This run uses the IHP SG13G2 PDK with a modified .lib file. The gates' delay, capacitance and power values were changed, so the results differ from those of the original IHP SG13G2. The other PDK files (.lef, .gds, wire RC) are unchanged.

$ cat config.mk
export PLATFORM = ihp-sg13g2
export DESIGN_NAME = conv3x3_engine
export DESIGN_NICKNAME = d
export VERILOG_FILES = /design/src/rtl/conv3x3_engine.sv
export SDC_FILE = /design/constraint.sdc
export NUM_CORES = 2
export LEC_CHECK = 0
export BUFFER_PORTS_ARGS = -buffer_cell sg13g2_buf_1
export CAP_MARGIN = 0
export CORE_MARGIN = 22
export CORE_UTILIZATION = 54
export CTS_BUF_LIST = sg13g2_buf_8
export DETAILED_ROUTE_END_ITERATION = 10
export LIB_FILES = /design/modified/sg13g2_stdcell_typ_1p20V_25C.lib
export PLACE_DENSITY_LB_ADDON = 0.1
export SYNTH_ARGS = -nofsm -noshare
export SYNTH_HDL_FRONTEND = slang
export SYNTH_SLANG_ARGS = --single-unit
$ cat constraint.sdc
create_clock -name clk -period 4.65 [get_ports clk]
set_input_delay 0.6975 -clock clk [delete_from_list [all_inputs] [get_ports clk]]
set_output_delay 0.6975 -clock clk [all_outputs]
set_load 0.03 [all_outputs]
$ cat src/rtl/conv3x3_engine.sv
`default_nettype none
// ============================================================================
// Module      : conv3x3_engine
// Description : Three-stage pipelined 3x3 convolution engine with a
//               valid/ready result stream and a programmable coefficient set.
//               Stage 1 registers the nine tap products.
//               Stage 2 registers their sum.
//               Stage 3 normalises the sum with an arithmetic right shift,
//               clamps it to the pixel range and drives out_pixel.
// Ports       : clk, rst              - clock, synchronous active-high reset
//               enable                - level request to run
//               win_in_1..win_in_9    - 3x3 window, row-major (1 = top-left)
//               buf_valid             - window data valid
//               in_row2_cond          - window rows fully populated
//               win_ready             - engine accepts a window this cycle
//               coef_we/addr/data     - coefficient write port, addr 0..8
//               shift                 - normalisation right-shift, 0..15
//               out_pixel/valid/ready - result stream
//               busy                  - FSM not idle
//               pix_count             - accepted-result counter (wraps)
//               coef_err              - sticky illegal coefficient write
// Options     : CONV_ABS_EN - when defined, stage 3 outputs the magnitude of
//               the shifted sum (edge detection); otherwise negative results
//               clamp to zero.
// Revision    : 1.0 - initial release
// ============================================================================
module conv3x3_engine #(
    parameter int DATA_W = 8,
    parameter int COEF_W = 8
) (
    input  logic                     clk,
    input  logic                     rst,
    input  logic                     enable,
    input  logic [DATA_W-1:0]        win_in_1,
    input  logic [DATA_W-1:0]        win_in_2,
    input  logic [DATA_W-1:0]        win_in_3,
    input  logic [DATA_W-1:0]        win_in_4,
    input  logic [DATA_W-1:0]        win_in_5,
    input  logic [DATA_W-1:0]        win_in_6,
    input  logic [DATA_W-1:0]        win_in_7,
    input  logic [DATA_W-1:0]        win_in_8,
    input  logic [DATA_W-1:0]        win_in_9,
    input  logic                     buf_valid,
    input  logic                     in_row2_cond,
    output logic                     win_ready,
    input  logic                     coef_we,
    input  logic [3:0]               coef_addr,
    input  logic signed [COEF_W-1:0] coef_data,
    input  logic [3:0]               shift,
    output logic [DATA_W-1:0]        out_pixel,
    output logic                     out_valid,
    input  logic                     out_ready,
    output logic                     busy,
    output logic [15:0]              pix_count,
    output logic                     coef_err
);

    // Product of a zero-extended pixel and a signed coefficient.
    localparam int C_PROD_W = DATA_W + 1 + COEF_W;
    // Four extra bits hold the sum of nine products without overflow.
    localparam int C_SUM_W  = C_PROD_W + 4;
    localparam int C_NTAPS  = 9;
    localparam logic signed [C_SUM_W-1:0] C_PIX_MAX =
        {{(C_SUM_W-DATA_W){1'b0}}, {DATA_W{1'b1}}};

    typedef enum logic [1:0] {
        ST_IDLE  = 2'd0,
        ST_RUN   = 2'd1,
        ST_DRAIN = 2'd2
    } state_t;

    state_t                     state_q, state_d;
    logic signed [COEF_W-1:0]   coef_q [C_NTAPS];
    logic signed [COEF_W-1:0]   coef_d [C_NTAPS];
    logic                       coef_err_q, coef_err_d;
    logic                       v1_q, v1_d;
    logic signed [C_PROD_W-1:0] prod_q [C_NTAPS];
    logic signed [C_PROD_W-1:0] prod_d [C_NTAPS];
    logic                       v2_q, v2_d;
    logic signed [C_SUM_W-1:0]  sum_q, sum_d;
    logic                       v3_q, v3_d;
    logic [DATA_W-1:0]          pix_q, pix_d;
    logic [15:0]                cnt_q, cnt_d;

    logic [DATA_W-1:0]          w_win [C_NTAPS];
    logic                       w_adv1, w_adv2, w_adv3;
    logic                       w_accept;
    logic signed [C_SUM_W-1:0]  w_sum;
    logic signed [C_SUM_W-1:0]  w_shifted;
    logic signed [C_SUM_W-1:0]  w_mag;
    logic [DATA_W-1:0]          w_clamp;

    always_comb begin
        w_win[0] = win_in_1;
        w_win[1] = win_in_2;
        w_win[2] = win_in_3;
        w_win[3] = win_in_4;
        w_win[4] = win_in_5;
        w_win[5] = win_in_6;
        w_win[6] = win_in_7;
        w_win[7] = win_in_8;
        w_win[8] = win_in_9;
    end

    // A stage may load when it is empty or its content moves on this cycle,
    // so bubbles collapse even while the output is stalled.
    always_comb begin
        w_adv3   = !v3_q || out_ready;
        w_adv2   = !v2_q || w_adv3;
        w_adv1   = !v1_q || w_adv2;
        w_accept = (state_q == ST_RUN) && w_adv1 && buf_valid && in_row2_cond;
    end

    // Control FSM
    always_comb begin
        state_d = state_q;
        case (state_q)
            ST_IDLE:  if (enable) state_d = ST_RUN;
            ST_RUN:   if (!enable) state_d = ST_DRAIN;
            ST_DRAIN: begin
                if (enable)
                    state_d = ST_RUN;
                else if (!v1_q && !v2_q && !v3_q)
                    state_d = ST_IDLE;
            end
            default:  state_d = ST_IDLE;
        endcase
    end

    // Coefficient bank: writable only while idle, anything else is flagged.
    always_comb begin
        coef_err_d = coef_err_q;
        for (int i = 0; i < C_NTAPS; i++) begin
            coef_d[i] = coef_q[i];
        end
        if (coef_we) begin
            if ((state_q == ST_IDLE) && (coef_addr <= 4'd8)) begin
                for (int i = 0; i < C_NTAPS; i++) begin
                    if (coef_addr == 4'(i)) coef_d[i] = coef_data;
                end
            end else begin
                coef_err_d = 1'b1;
            end
        end
    end

    // Datapath
    always_comb begin
        v1_d  = v1_q;
        v2_d  = v2_q;
        v3_d  = v3_q;
        sum_d = sum_q;
        pix_d = pix_q;
        cnt_d = cnt_q;
        for (int i = 0; i < C_NTAPS; i++) begin
            prod_d[i] = prod_q[i];
        end

        w_sum = '0;
        for (int i = 0; i < C_NTAPS; i++) begin
            w_sum = w_sum + C_SUM_W'(prod_q[i]);
        end

        w_shifted = sum_q >>> shift;
`ifdef CONV_ABS_EN
        w_mag = w_shifted[C_SUM_W-1] ? -w_shifted : w_shifted;
`else
        w_mag = w_shifted;
`endif
        if (w_mag[C_SUM_W-1])
            w_clamp = '0;
        else if (w_mag > C_PIX_MAX)
            w_clamp = '1;
        else
            w_clamp = w_mag[DATA_W-1:0];

        if (w_adv1) begin
            v1_d = w_accept;
            for (int i = 0; i < C_NTAPS; i++) begin
                prod_d[i] = C_PROD_W'($signed({1'b0, w_win[i]})) *
                            C_PROD_W'(coef_q[i]);
            end
        end
        if (w_adv2) begin
            v2_d  = v1_q;
            sum_d = w_sum;
        end
        if (w_adv3) begin
            v3_d = v2_q;
            if (v2_q) pix_d = w_clamp;
        end

        if (v3_q && out_ready) cnt_d = cnt_q + 16'd1;
    end

    always_ff @(posedge clk) begin
        if (rst) begin
            state_q    <= ST_IDLE;
            coef_err_q <= 1'b0;
            v1_q       <= 1'b0;
            v2_q       <= 1'b0;
            v3_q       <= 1'b0;
            sum_q      <= '0;
            pix_q      <= '0;
            cnt_q      <= '0;
            for (int i = 0; i < C_NTAPS; i++) begin
                coef_q[i] <= (i == 4) ? COEF_W'(1) : '0;
                prod_q[i] <= '0;
            end
        end else begin
            state_q    <= state_d;
            coef_err_q <= coef_err_d;
            v1_q       <= v1_d;
            v2_q       <= v2_d;
            v3_q       <= v3_d;
            sum_q      <= sum_d;
            pix_q      <= pix_d;
            cnt_q      <= cnt_d;
            for (int i = 0; i < C_NTAPS; i++) begin
                coef_q[i] <= coef_d[i];
                prod_q[i] <= prod_d[i];
            end
        end
    end

    // Gating with rst keeps any in-flight result from handshaking while
    // the reset is being applied.
    assign out_valid = v3_q && !rst;
    assign win_ready = (state_q == ST_RUN) && w_adv1 && !rst;
    assign out_pixel = pix_q;
    assign busy      = (state_q != ST_IDLE);
    assign pix_count = cnt_q;
    assign coef_err  = coef_err_q;

endmodule
`default_nettype wire
$ cat ihp-sg13g2_excerpts/config.mk
# Some lines of ihp-sg13g2/config.mk
# The design's config.mk overrides what is set with ?=.
export DONT_USE_CELLS += \
sg13g2_lgcp_1 \
sg13g2_sighold \
sg13g2_slgcp_1 \
sg13g2_dfrbp_2
export CORE_MARGIN ?= 17.5
export PLACE_DENSITY ?= 0.65
export MIN_ROUTING_LAYER    ?= Metal2
export MAX_ROUTING_LAYER    ?= Metal5
$ cat ihp-sg13g2_excerpts/tech.lef
# Some lines of ihp-sg13g2/lef/sg13g2_tech.lef
LAYER Metal2
  TYPE ROUTING ;
  DIRECTION VERTICAL ;
  PITCH 0.48 ;
  WIDTH 0.20 ;
END Metal2
LAYER Metal3
  TYPE ROUTING ;
  DIRECTION HORIZONTAL ;
  PITCH 0.42 ;
  WIDTH 0.20 ;
END Metal3
LAYER Metal4
  TYPE ROUTING ;
  DIRECTION VERTICAL ;
  PITCH 0.48 ;
  WIDTH 0.20 ;
END Metal4
LAYER Metal5
  TYPE ROUTING ;
  DIRECTION HORIZONTAL ;
  PITCH 0.42 ;
  WIDTH 0.20 ;
END Metal5
# Some lines of ihp-sg13g2/lef/sg13g2_stdcell.lef
SITE CoreSite
  CLASS CORE ;
  SIZE 0.48 BY 3.78 ;
END CoreSite
$ cat ihp-sg13g2_excerpts/setRC.tcl
# Some lines of ihp-sg13g2/setRC.tcl
# kohm/um and pF/um, for estimates until the routed wires are extracted.
set_layer_rc -layer Metal2 -resistance 2.53519E-03 -capacitance 1.69121E-04
set_layer_rc -layer Metal3 -resistance 1.54329E-03 -capacitance 1.82832E-04
set_layer_rc -layer Metal4 -resistance 6.31424E-04 -capacitance 1.66454E-04
set_layer_rc -layer Metal5 -resistance 6.84051E-04 -capacitance 8.57431E-05
set_wire_rc -signal -resistance 2.07259E-03 -capacitance 1.73072E-04
set_wire_rc -clock -resistance 2.48603E-03 -capacitance 1.44812E-04
$ cat ihp-sg13g2_excerpts/modified/cells.lib
/* modified .lib (not the original values) */
/* Excerpt of the modified library that the flow read. It holds, for a selection of cell families,
   the type with the most total area after synthesis. Some cells of the worst setup path after
   layout are included. Delay tables are given for some arcs of that path, cut to the rows and
   columns near its slews and loads. Where several tables fit an arc's edges, the slowest sets its
   delay; tables that set no delay on this path are left out. The other tables are samples, cut to
   their first index points. Other cells, attributes and tables are omitted. */
/* /design/modified/sg13g2_stdcell_typ_1p20V_25C.lib (modified) */
library (sg13g2_stdcell_typ_1p20V_25C) {
  delay_model : table_lookup;
  capacitive_load_unit (1,pf);
  leakage_power_unit : "1pW";
  time_unit : "1ns";
  voltage_unit : "1V";
  nom_voltage : 1.2;
  power_lut_template (POWER_7x7ds1) {
    variable_1 : input_transition_time;
    variable_2 : total_output_net_capacitance;
  }
  lu_table_template (TIMING_DELAY_7x7ds1) {
    variable_1 : input_net_transition;
    variable_2 : total_output_net_capacitance;
  }
  power_lut_template (passive_POWER_7x1ds1) {
    variable_1 : input_transition_time;
  }
  cell (sg13g2_a21o_1) {
    area : 12.7008;
    pin (X) {
      direction : "output";
      function : "((A1*A2)+B1)";
      timing () {
        related_pin : "A1";
        timing_sense : positive_unate;
        timing_type : combinational;
        when : "!B1";
        cell_fall (TIMING_DELAY_7x7ds1) {
          index_1 ("0.0966, 0.174");
          index_2 ("0.001, 0.0234");
          values ( \
            "0.123133, 0.188092", \
            "0.143423, 0.210162" \
          );
        }
      }
    }
    pin (A1) {
      direction : "input";
      capacitance : 0.0033698;
    }
    pin (A2) {
      direction : "input";
      capacitance : 0.0034811;
    }
    pin (B1) {
      direction : "input";
      capacitance : 0.00326322;
    }
  }
  cell (sg13g2_a21oi_1) {
    area : 9.072;
    cell_leakage_power : 109.898;
    pin (Y) {
      direction : "output";
      function : "!((A1*A2)+B1)";
    }
    pin (A1) {
      direction : "input";
      capacitance : 0.00373726;
    }
    pin (A2) {
      direction : "input";
      capacitance : 0.00378137;
    }
    pin (B1) {
      direction : "input";
      capacitance : 0.00356908;
    }
  }
  cell (sg13g2_a21oi_2) {
    area : 14.5152;
    pin (Y) {
      direction : "output";
      function : "!((A1*A2)+B1)";
      timing () {
        related_pin : "A1";
        timing_sense : negative_unate;
        timing_type : combinational;
        cell_rise (TIMING_DELAY_7x7ds1) {
          index_1 ("0.0186, 0.0966");
          index_2 ("0.001, 0.0468");
          values ( \
            "0.0431161, 0.180305", \
            "0.0679709, 0.213002" \
          );
        }
      }
    }
    pin (A1) {
      direction : "input";
      capacitance : 0.00720817;
    }
    pin (A2) {
      direction : "input";
      capacitance : 0.00753955;
    }
    pin (B1) {
      direction : "input";
      capacitance : 0.00699374;
    }
  }
  cell (sg13g2_and2_1) {
    area : 9.072;
    cell_leakage_power : 136.234;
    pin (X) {
      direction : "output";
      function : "(A*B)";
      timing () {
        related_pin : "A";
        timing_sense : positive_unate;
        timing_type : combinational;
        cell_rise (TIMING_DELAY_7x7ds1) {
          index_1 ("0.0186, 0.0966, 0.174");
          index_2 ("0.001, 0.0234");
          values ( \
            "0.051712, 0.105364", \
            "0.07682, 0.131231", \
            "0.0932966, 0.148352" \
          );
        }
      }
    }
    pin (A) {
      direction : "input";
      capacitance : 0.00213575;
    }
    pin (B) {
      direction : "input";
      capacitance : 0.00213034;
    }
  }
  cell (sg13g2_buf_1) {
    area : 7.2576;
    cell_leakage_power : 69.4997;
    pin (X) {
      direction : "output";
      function : "A";
      timing () {
        related_pin : "A";
        timing_sense : positive_unate;
        timing_type : combinational;
        cell_rise (TIMING_DELAY_7x7ds1) {
          index_1 ("0.0186, 0.0966, 0.174");
          index_2 ("0.001, 0.0234, 0.039");
          values ( \
            "0.0501979, 0.116468, 0.16048", \
            "0.083804, 0.15072, 0.194804", \
            "0.104826, 0.172487, 0.216486" \
          );
        }
      }
    }
    pin (A) {
      direction : "input";
      capacitance : 0.00219549;
    }
  }
  cell (sg13g2_dfrbpq_1) {
    area : 48.9888;
    cell_leakage_power : 260.363;
    pin (Q) {
      direction : "output";
      function : "IQ";
      timing () {
        related_pin : "CLK";
        timing_sense : non_unate;
        timing_type : rising_edge;
        cell_rise (TIMING_DELAY_7x7ds1) {
          index_1 ("0.0186, 0.0966");
          index_2 ("0.001, 0.0234");
          values ( \
            "0.104729, 0.148443", \
            "0.129902, 0.174" \
          );
        }
      }
    }
    pin (CLK) {
      direction : "input";
      capacitance : 0.00310204;
      internal_power () {
        rise_power (passive_POWER_7x1ds1) {
          index_1 ("0.0186, 0.0966");
          values ( \
            "0.00905838, 0.00874161" \
          );
        }
      }
    }
    pin (D) {
      direction : "input";
      capacitance : 0.00158997;
    }
    pin (RESET_B) {
      direction : "input";
      capacitance : 0.00569706;
    }
    ff (IQ,IQN) {
      clear : "RESET_B'";
      clocked_on : "CLK";
      next_state : "D";
    }
  }
  cell (sg13g2_inv_1) {
    area : 5.4432;
    cell_leakage_power : 41.5821;
    pin (Y) {
      direction : "output";
      function : "!(A)";
      timing () {
        related_pin : "A";
        timing_sense : negative_unate;
        timing_type : combinational;
        cell_rise (TIMING_DELAY_7x7ds1) {
          index_1 ("0.0186, 0.0966");
          index_2 ("0.001, 0.0234");
          values ( \
            "0.0133671, 0.055183", \
            "0.0258917, 0.0827964" \
          );
        }
      }
    }
    pin (A) {
      direction : "input";
      capacitance : 0.00240866;
    }
  }
  cell (sg13g2_mux2_1) {
    area : 18.144;
    cell_leakage_power : 243.876;
    pin (X) {
      direction : "output";
      function : "(!S*A0)+(S*A1)";
      timing () {
        related_pin : "A0";
        timing_sense : positive_unate;
        timing_type : combinational;
        cell_rise (TIMING_DELAY_7x7ds1) {
          index_1 ("0.0186, 0.0966, 0.174");
          index_2 ("0.001, 0.0234, 0.039");
          values ( \
            "0.0458799, 0.0868911, 0.112669", \
            "0.0665036, 0.107708, 0.133542", \
            "0.0805379, 0.122261, 0.148178" \
          );
        }
      }
    }
    pin (A0) {
      direction : "input";
      capacitance : 0.00325324;
    }
    pin (A1) {
      direction : "input";
      capacitance : 0.00337499;
    }
    pin (S) {
      direction : "input";
      capacitance : 0.00590886;
    }
  }
  cell (sg13g2_nand2_1) {
    area : 7.2576;
    cell_leakage_power : 58.4968;
    pin (Y) {
      direction : "output";
      function : "!(A*B)";
      timing () {
        related_pin : "B";
        timing_sense : negative_unate;
        timing_type : combinational;
        cell_fall (TIMING_DELAY_7x7ds1) {
          index_1 ("0.0186, 0.0966");
          index_2 ("0.001, 0.0234");
          values ( \
            "0.0326066, 0.119203", \
            "0.0555158, 0.153506" \
          );
        }
      }
      internal_power () {
        related_pin : "B";
        rise_power (POWER_7x7ds1) {
          index_1 ("0.0186, 0.0966");
          index_2 ("0.001, 0.0234");
          values ( \
            "0.00141943, 0.00152679", \
            "0.00130842, 0.00142773" \
          );
        }
      }
    }
    pin (A) {
      direction : "input";
      capacitance : 0.00251076;
    }
    pin (B) {
      direction : "input";
      capacitance : 0.00259096;
    }
  }
  cell (sg13g2_nor2_1) {
    area : 7.2576;
    cell_leakage_power : 53.071;
    pin (Y) {
      direction : "output";
      function : "!(A+B)";
    }
    pin (A) {
      direction : "input";
      capacitance : 0.0031319;
    }
    pin (B) {
      direction : "input";
      capacitance : 0.00300663;
    }
  }
  cell (sg13g2_nor3_1) {
    area : 9.072;
    pin (Y) {
      direction : "output";
      function : "!(A+B+C)";
      timing () {
        related_pin : "B";
        timing_sense : negative_unate;
        timing_type : combinational;
        cell_rise (TIMING_DELAY_7x7ds1) {
          index_1 ("0.0186, 0.0966, 0.174");
          index_2 ("0.001, 0.0234");
          values ( \
            "0.0499302, 0.189115", \
            "0.067538, 0.209226", \
            "0.0786961, 0.227593" \
          );
        }
      }
    }
    pin (A) {
      direction : "input";
      capacitance : 0.00310131;
    }
    pin (B) {
      direction : "input";
      capacitance : 0.00311293;
    }
    pin (C) {
      direction : "input";
      capacitance : 0.00298572;
    }
  }
  cell (sg13g2_o21ai_1) {
    area : 9.072;
    cell_leakage_power : 86.1152;
    pin (Y) {
      direction : "output";
      function : "!((A1+A2)*B1)";
      timing () {
        related_pin : "A2";
        timing_sense : negative_unate;
        timing_type : combinational;
        cell_fall (TIMING_DELAY_7x7ds1) {
          index_1 ("0.0186, 0.0966");
          index_2 ("0.001, 0.0234");
          values ( \
            "0.022807, 0.0775303", \
            "0.036288, 0.0978698" \
          );
        }
      }
    }
    pin (A1) {
      direction : "input";
      capacitance : 0.00360756;
    }
    pin (A2) {
      direction : "input";
      capacitance : 0.00357444;
    }
    pin (B1) {
      direction : "input";
      capacitance : 0.0034343;
    }
  }
  cell (sg13g2_or2_1) {
    area : 9.072;
    cell_leakage_power : 90.767;
    pin (X) {
      direction : "output";
      function : "(A+B)";
      timing () {
        related_pin : "A";
        timing_sense : positive_unate;
        timing_type : combinational;
        cell_rise (TIMING_DELAY_7x7ds1) {
          index_1 ("0.0186, 0.0966, 0.174");
          index_2 ("0.001, 0.0234, 0.039");
          values ( \
            "0.0479117, 0.10399, 0.140908", \
            "0.0795008, 0.136024, 0.172987", \
            "0.0998725, 0.157134, 0.194063" \
          );
        }
      }
    }
    pin (A) {
      direction : "input";
      capacitance : 0.00274031;
    }
    pin (B) {
      direction : "input";
      capacitance : 0.0025498;
    }
  }
  cell (sg13g2_tiehi) {
    area : 7.2576;
    cell_leakage_power : 31.3557;
    pin (L_HI) {
      direction : "output";
      function : "1";
    }
  }
  cell (sg13g2_xnor2_1) {
    area : 14.5152;
    cell_leakage_power : 103.227;
    pin (Y) {
      direction : "output";
      function : "!(A^B)";
      timing () {
        related_pin : "B";
        timing_sense : positive_unate;
        timing_type : combinational;
        when : "A";
        cell_fall (TIMING_DELAY_7x7ds1) {
          index_1 ("0.0186, 0.0966, 0.174");
          index_2 ("0.001, 0.0234, 0.039");
          values ( \
            "0.0625877, 0.141975, 0.197326", \
            "0.0904435, 0.17193, 0.227473", \
            "0.108531, 0.191024, 0.246548" \
          );
        }
      }
      internal_power () {
        related_pin : "B";
        rise_power (POWER_7x7ds1) {
          index_1 ("0.0186, 0.0966, 0.174");
          index_2 ("0.001, 0.0234, 0.039");
          values ( \
            "0.00501144, 0.00499061, 0.00487691", \
            "0.00479901, 0.00489833, 0.00487419", \
            "0.00480252, 0.00490711, 0.00487246" \
          );
        }
      }
    }
    pin (A) {
      direction : "input";
      capacitance : 0.0047223;
    }
    pin (B) {
      direction : "input";
      capacitance : 0.00427418;
    }
  }
}
# results with the modified .lib
After elaboration in Yosys (flattened, before gate mapping)

Memory sizes are Yosys's and may differ from the RTL's.
Cells that the tools add are included.

Register bits after elaboration: 51
Latch bits: 0
RAM bits: 225
Bits in read-only memories: 0
Output and inout port bits: 28
Logic and storage cells: 125
Memories: 2

Memory list:

| name   | depth | bits a word | read ports | clocked after Yosys merged registers in | write ports | line | RTL |
|---|---|---|---|---|---|---|---|
| prod_q | 9     | 17          | 9          | 0                                       | 9           | 77   | `logic signed [C_PROD_W-1:0] prod_q [C_NTAPS];` |
| coef_q | 9     | 8           | 9          | 0                                       | 9           | 73   | `logic signed [COEF_W-1:0] coef_q [C_NTAPS];` |

Add/sub/neg operators: 9
Multipliers: 9
Divide/modulo/power cells: 0
$lt $le $gt $ge: 2
Equal/unequal tests: 13
Shift-type cells: 1
Muxes and demuxes: 40
Bitwise logic cells: 19
Reduce and logical (&&, ||, !) cells: 22

Operator list:

| operator                                                        | number |
|---|---|
| two-way mux 8 bit                                               | 20 |
| multiplier 9 x 8 -> 17 bit                                      | 9 |
| two-way mux 153 bit                                             | 1 |
| two-way mux 17 bit                                              | 9 |
| two-way mux 72 bit                                              | 2 |
| adder 21 x 17 -> 21 bit                                         | 4 |
| adder 20 x 17 -> 21 bit                                         | 1 |
| greater-than comparator 21 x 9 -> 1 bit (second input constant) | 1 |
| >>> shifter 21 x 4 -> 21 bit                                    | 1 |
| adder 19 x 17 -> 20 bit                                         | 1 |
| adder 18 x 17 -> 19 bit                                         | 1 |
| adder 17 x 17 -> 18 bit                                         | 1 |
| OR 1 bit                                                        | 18 |
| adder 16 x 1 -> 16 bit (second input constant)                  | 1 |
| equality test 4 x 3 -> 1 bit (second input constant)            | 4 |
| logical AND 1 bit                                               | 9 |
| equality test 4 x 2 -> 1 bit (second input constant)            | 2 |
| two-way mux 2 bit                                               | 4 |
| case mux 2 bit (3 select lines)                                 | 1 |
| equality test 4 x 1 -> 1 bit (second input constant)            | 1 |
| equality test 4 bit (second input constant)                     | 1 |
| <= comparator 4 bit (second input constant)                     | 1 |
| logical NOT 1 bit                                               | 4 |
| logical NOT 4 bit                                               | 1 |
| other kinds (11)                                                | 17 |

Longest topological paths before layout

Depth after elaboration: 8
Gate-level depth with buffers: 25

Worst setup path before layout

Ideal clock, no wire load.

Path kind: input to register
From: in win_in_7[1]
To: mem prod_q[0][116] in the netlist's numbering
Arrival: 2987 ps
Data required time: 4566 ps
Slack: 1578 ps
Stages: 24
Cells stage by stage: buf_8 nand4_1 buf_4 xor2_1 xnor2_1 xnor2_1 a221oi_1 buf_4 nor3_1 o21ai_1 a221oi_1 a21o_2 nand4_1 a21o_1 buf_4 a21o_1 a21oi_2 or2_1 buf_4 nand2b_2 a221oi_1 xnor2_1 nand2_2 a21oi_2

RTL lines:

| what            | line | RTL |
|---|---|---|
| start, declared | 40   | `input logic [DATA_W-1:0] win_in_7,` |
| end, declared   | 77   |  |

Use of the excerpt's cells after synthesis

Cells by type:

| cell             | number | total area (µm²) |
|---|---|---|
| dfrbpq_1         | 267    | 13080.0 |
| xnor2_1          | 763    | 11075.1 |
| nand2_1          | 1030   | 7475.3 |
| o21ai_1          | 598    | 5425.1 |
| a21oi_1          | 535    | 4853.5 |
| nor2_1           | 637    | 4623.1 |
| buf_1            | 427    | 3099.0 |
| a21o_1           | 127    | 1613.0 |
| mux2_1           | 84     | 1524.1 |
| and2_1           | 160    | 1451.5 |
| nor3_1           | 139    | 1261.0 |
| or2_1            | 132    | 1197.5 |
| inv_1            | 158    | 860.0 |
| a21oi_2          | 12     | 174.2 |
| tiehi            | 1      | 7.3 |
| other types (23) | 1580   | 18724.6 |
| total            | 6650   | 76444.3 |

Cell delays on the worst setup path of the routed design

Loads are pin plus wire capacitance. Wire resistance can move a delay away from a plain table lookup.

Path kind: input to register
Arrival at the input port: 0.6975 ns

Arc by arc:

| cell     | pins    | edges        | input wire delay (ns) | input slew (ns) | load (pF) | cell delay (ns) | arrival at the output (ns) |
|---|---|---|---|---|---|---|---|
| buf_1    | A -> X  | rise -> rise | 0.0000                | 0.0001          | 0.0181    | 0.0925          | 0.7901 |
| buf_1    | A -> X  | rise -> rise | 0.0001                | 0.0816          | 0.0248    | 0.1480          | 0.9382 |
| nand4_1  | D -> Y  | rise -> fall | 0.0002                | 0.1086          | 0.0188    | 0.2383          | 1.1768 |
| xor2_1   | B -> X  | fall -> fall | 0.0002                | 0.2260          | 0.0057    | 0.1367          | 1.3136 |
| xnor2_1  | B -> Y  | fall -> fall | 0.0000                | 0.0747          | 0.0049    | 0.0968          | 1.4104 |
| xnor2_1  | B -> Y  | fall -> rise | 0.0000                | 0.0584          | 0.0141    | 0.1233          | 1.5337 |
| a221oi_1 | B1 -> Y | rise -> fall | 0.0001                | 0.1368          | 0.0197    | 0.1850          | 1.7188 |
| nor3_1   | B -> Y  | fall -> rise | 0.0001                | 0.1657          | 0.0055    | 0.1073          | 1.8262 |
| o21ai_1  | A2 -> Y | rise -> fall | 0.0000                | 0.0830          | 0.0086    | 0.0544          | 1.8807 |
| a221oi_1 | A2 -> Y | fall -> rise | 0.0001                | 0.0448          | 0.0162    | 0.2668          | 2.1476 |
| a21o_2   | A2 -> X | rise -> rise | 0.0002                | 0.2622          | 0.0070    | 0.1841          | 2.3318 |
| nand4_1  | B -> Y  | rise -> fall | 0.0001                | 0.0378          | 0.0085    | 0.1281          | 2.4600 |
| a21o_1   | A1 -> X | fall -> fall | 0.0001                | 0.1199          | 0.0183    | 0.1797          | 2.6398 |
| a21o_1   | A2 -> X | fall -> fall | 0.0002                | 0.0735          | 0.0095    | 0.1487          | 2.7887 |
| a21oi_2  | A1 -> Y | fall -> rise | 0.0001                | 0.0476          | 0.0115    | 0.0844          | 2.8732 |
| o21ai_1  | A2 -> Y | rise -> fall | 0.0001                | 0.0832          | 0.0084    | 0.0539          | 2.9272 |
| a21o_1   | A2 -> X | fall -> fall | 0.0000                | 0.0438          | 0.0048    | 0.1228          | 3.0500 |
| a221oi_1 | B1 -> Y | fall -> rise | 0.0000                | 0.0340          | 0.0046    | 0.1348          | 3.1848 |
| xnor2_1  | B -> Y  | rise -> rise | 0.0000                | 0.1335          | 0.0036    | 0.1032          | 3.2880 |
| nand2_1  | B -> Y  | rise -> fall | 0.0000                | 0.0676          | 0.0045    | 0.0615          | 3.3496 |
| a21oi_1  | A2 -> Y | fall -> rise | 0.0000                | 0.0658          | 0.0021    | 0.0794          | 3.4290 |

Arrival: 3.4290 ns
Data required time: 4.8852 ns
Slack: 1.4562 ns

# results with the modified .lib
==> metrics.log <==
[metrics] sort of element at the end of the critical path: flop
[metrics] CTS tree: done
[metrics] post-synthesis instance total: 6650
[metrics] result of the run: finished clean
[metrics] number of clock buffers inserted by TritonCTS: 44
[metrics] synthesis-to-layout area growth: -0.999%
[metrics] global-route wire length before repair: 244000 µm
[metrics] number of DRC violations after detailed routing: 0
[metrics] number of warnings reported in the yosys synthesis log: 3
[metrics] total negative slack for setup checks: 0 ns
[metrics] Metal3 WL post-DR: a little over 70000 µm
[metrics] Max Slew Vio Count: 0
[metrics] Final #Nets: 6778
[metrics] routed length on Metal2: 79400 µm
[metrics] number of sinks handled by clock tree synthesis: between 200 and 300
[metrics] per-cell routed wire length: 23.2 µm
[metrics] GRT overflow: 0
[metrics] dominant cell type by area after synthesis: dfrbpq_1
[metrics] arrival time worst endpoint: roughly 3.4 ns
[metrics] top cells by count, synth: nand2_1, xnor2_1, nor2_1
[metrics] sequential area share after synthesis: roughly 17%
[metrics] clock transition at the registers of the reported paths: around 0.040 ns
[metrics] fraction of synthesized cell area taken by the top area cell type: 17.1%
[metrics] #FFs+latches synth: approximately 270
[metrics] Worst Hold Class: flop to flop
[metrics] area of the core: about 140000 µm²
[metrics] DR vias/cell: roughly 6.1
[metrics] H-tree depth reported by CTS: 3
[metrics] FMAX: between 300 and 400 MHz
[metrics] post-CTS setup-driven buffer insertion count: 0
[metrics] Post-DRT Antenna Nets: 0
[metrics] critical-path maximum fanout: 6
[metrics] total non-filler cell area in the finished layout: 75700 µm²
[metrics] VDD IR-drop max: 0.00267 V
[metrics] cell class contributing the biggest share of worst-path delay: compound AO/OA/AOI/OAI gates
[metrics] number of max-fanout violations in the final report: 0
[metrics] initial antenna violation count: 0
[metrics] iteration count of the initial detailed-routing pass: 5
[metrics] final setup vio count: 0
[metrics] slowest CP cell: a221oi_1
[metrics] number of endpoints with negative hold slack in the final report: 0
[metrics] chip height: between 400 and 500 µm
[metrics] crit path time final: around 3.2 ns
[metrics] CTS hold repair buffers: 0
[metrics] summed instance area of the synthesized netlist: 76400 µm²
[metrics] maximum number of pins on one net before global-route repair: 9
[metrics] total power divided by cell area: between 50 and 60 nW/µm²
[metrics] via count of the routed design: ~40000
[metrics] post-cts gate resize count: 0
[metrics] main area contributors after synthesis: dfrbpq_1, xnor2_1, nand2_1, o21ai_1, a21oi_1
[metrics] fraction of final layout cells sized beyond drive strength 1: 1.27%
[metrics] leakage power: around 2400 nW
[metrics] number of well-tap cells placed: 0
[metrics] vias in the first global route: slightly below 40000
[metrics] most frequently used flop master after synthesis: dfrbpq_1
[metrics] GPL Wtd Cong: slightly above 0.5
[metrics] average footprint of a synthesized cell: about 11 µm²
[metrics] Maximum Capacitance Violations: 0
[metrics] worst path bufs/invs: 2
[metrics] number of fillers in the final layout: around 8600
[metrics] library cell with the highest instance count after synthesis: nand2_1
[metrics] Slew headroom: between 70% and 80%
[metrics] Ant. Diodes: 0
[metrics] largest incremental delay on the critical path: approximately 0.27 ns
[metrics] drt first-iter violations: approximately 2200
[metrics] Die Span X: 420 µm
[metrics] All-Layer GR Usage: 11.1%
[metrics] latest clock arrival within the worst-skew pair: between 0.3 and 0.4 ns
[metrics] effective utilization at floorplan: between 50 and 60%
[metrics] number of top-level pins: 123
[metrics] crit-path cells: buf_1 > buf_1 > nand4_1 > xor2_1 > xnor2_1 > xnor2_1 > a221oi_1 > nor3_1 > o21ai_1 > a221oi_1 > a21o_2 > nand4_1 > a21o_1 > a21o_1 > a21oi_2 > o21ai_1 > a21o_1 > a221oi_1 > xnor2_1 > nand2_1 > a21oi_1
[metrics] Critical Path RT: between 4 and 5 ns
[metrics] number of buffers on the longest clock path: 3
[metrics] Metal4 WL: approximately 4500 µm
[metrics] worst slew pin tran: between 0.6 and 0.7 ns
[metrics] root buffer cell: buf_8
[metrics] critical path launch point type: input port
[metrics] Setup Skew: 0.00810 ns
[metrics] kind of critical path: input port to flop
[metrics] placed wire-length estimate: about 130000 µm
[metrics] unrepaired setup endpoints after global routing: no
[metrics] portion of the clock cycle consumed by the worst path in the final layout: between 60% and 70%
[metrics] area enclosed by the die boundary: between 150000 and 200000 µm²
[metrics] synth unique cells: 38
[metrics] total placed instance area: between 70000 and 80000 µm²
[metrics] floorplan row count: roughly 100
[metrics] PortBufs: 122
[metrics] final WL: roughly 160000 µm
cell usage in the layout, fill, tap and decap left out, types with 12 or more instances in the layout:
cell         n
tiehi      267
nand2b_1   211
or3_1       44
a221oi_1    66
mux2_1      84
nand4_1    101
a21oi_2     12
buf_8       51
a21o_1     127
and2_1     160
xor2_1     283
a21oi_1    535
or2_1      132
xnor2_1    763
inv_1      162
nor2b_1     94
dfrbpq_1   267
nand2_1   1030
buf_1      517
a22oi_1    143
nor2_1     637
nand3_1    128
o21ai_1    598
and4_1      13
nor4_1      19
nor3_1     139
and3_1      24
nand3b_1    51
through the flow:
stage	hold slack, ns	worst slack (ns)	utilization (%)	power, W	std cells
CTS	0.215	1.53	53.8	0.00450	6693
global route	0.230	1.22	53.8	0.00469	6693
detailed placement	0.208	1.15	52.9	0.00336	6637
global placement	0.198	1.22	52.9	0.00335	6637
finish	0.213	1.46	53.8	0.00450	6693
floorplan	0.198	1.58	-	0.00322	6916
worst reg2reg max path: stages, from the launching register on:
cell	delay, ns
dfrbpq_1	0.16
buf_1	0.17
buf_1	0.23
buf_1	0.20
o21ai_1	0.04
nor2b_1	0.05
a221oi_1	0.36
nand3b_1	0.16
and2_1	0.08
o21ai_1	0.06
a221oi_1	0.09
xnor2_1	0.12
a221oi_1	0.16
nor3_1	0.14
a221oi_1	0.07
o21ai_1	0.10
nand3_1	0.11
a22oi_1	0.12
o21ai_1	0.05
a221oi_1	0.15
xor2_1	0.18
nand2_1	0.09
a21oi_1	0.08
registers in the layout, summed over array words and instances (netlist names):
signal     cells
coef_err       1
sum_q         21
pix_count     16
v3_q           1
out_pixel      8
v2_q           1
coef_q        72
prod_q       144
state_q        2
v1_q           1
area by class of cell:
cell class              count  area [µm²]  share of cell area (%)
multi-input cells        5426       54800                    72.4
flip-flops and latches    267       13100                    17.3
repair buffers            519        3770                    4.98
tie cells                 267        1940                    2.56
clock buffers              51        1200                    1.59
inverters                 158         860                    1.14
clock inverters             5        39.9                  0.0527
per-layer routing:
layer	part of all wire (%)	vias to the layer above	global-route usage (%)
Metal4	2.9	4	0.178
Metal2	51	18200	26.4
Metal3	46	712	18.6
Metal5	0.0045	-	0
Metal1	-	21700	-
cells by family (layout without fill, tap and decap cells):
logic type | Yosys count | count (layout) | synth area share [%]
DFF | 267 | 267 | 17.1
other | 1 | 267 | 0.00949
and+or+nand+nor | 2807 | 2807 | 30.4
xor gates and xnor gates | 1046 | 1046 | 19.9
AOI/OAI and AO/OA | 1483 | 1483 | 19.1
buffers and inverters | 956 | 733 | 11.2
muxes | 90 | 90 | 2.29
final timing paths:
path | from | depth (start not counted) | slack (ns) | endpoint
worst max register to register | coef_q[0][8] | 22 | 1.61 | prod_q[0][31]
worst max-delay path | win_in_7[1] | 21 | 1.46 | prod_q[0][115]
worst min register to register | prod_q[0][127] | 2 | 0.21 | prod_q[0][127]
worst min-delay path | prod_q[0][127] | 2 | 0.21 | prod_q[0][127]
power by group:
part           switching, W  internal [W]  total (W)
combinational      0.000500      0.000209   0.000710
sequential        0.0000385       0.00259    0.00263
clock              0.000696      0.000465    0.00116
Note: power is estimated with default switching activity, not from simulation.
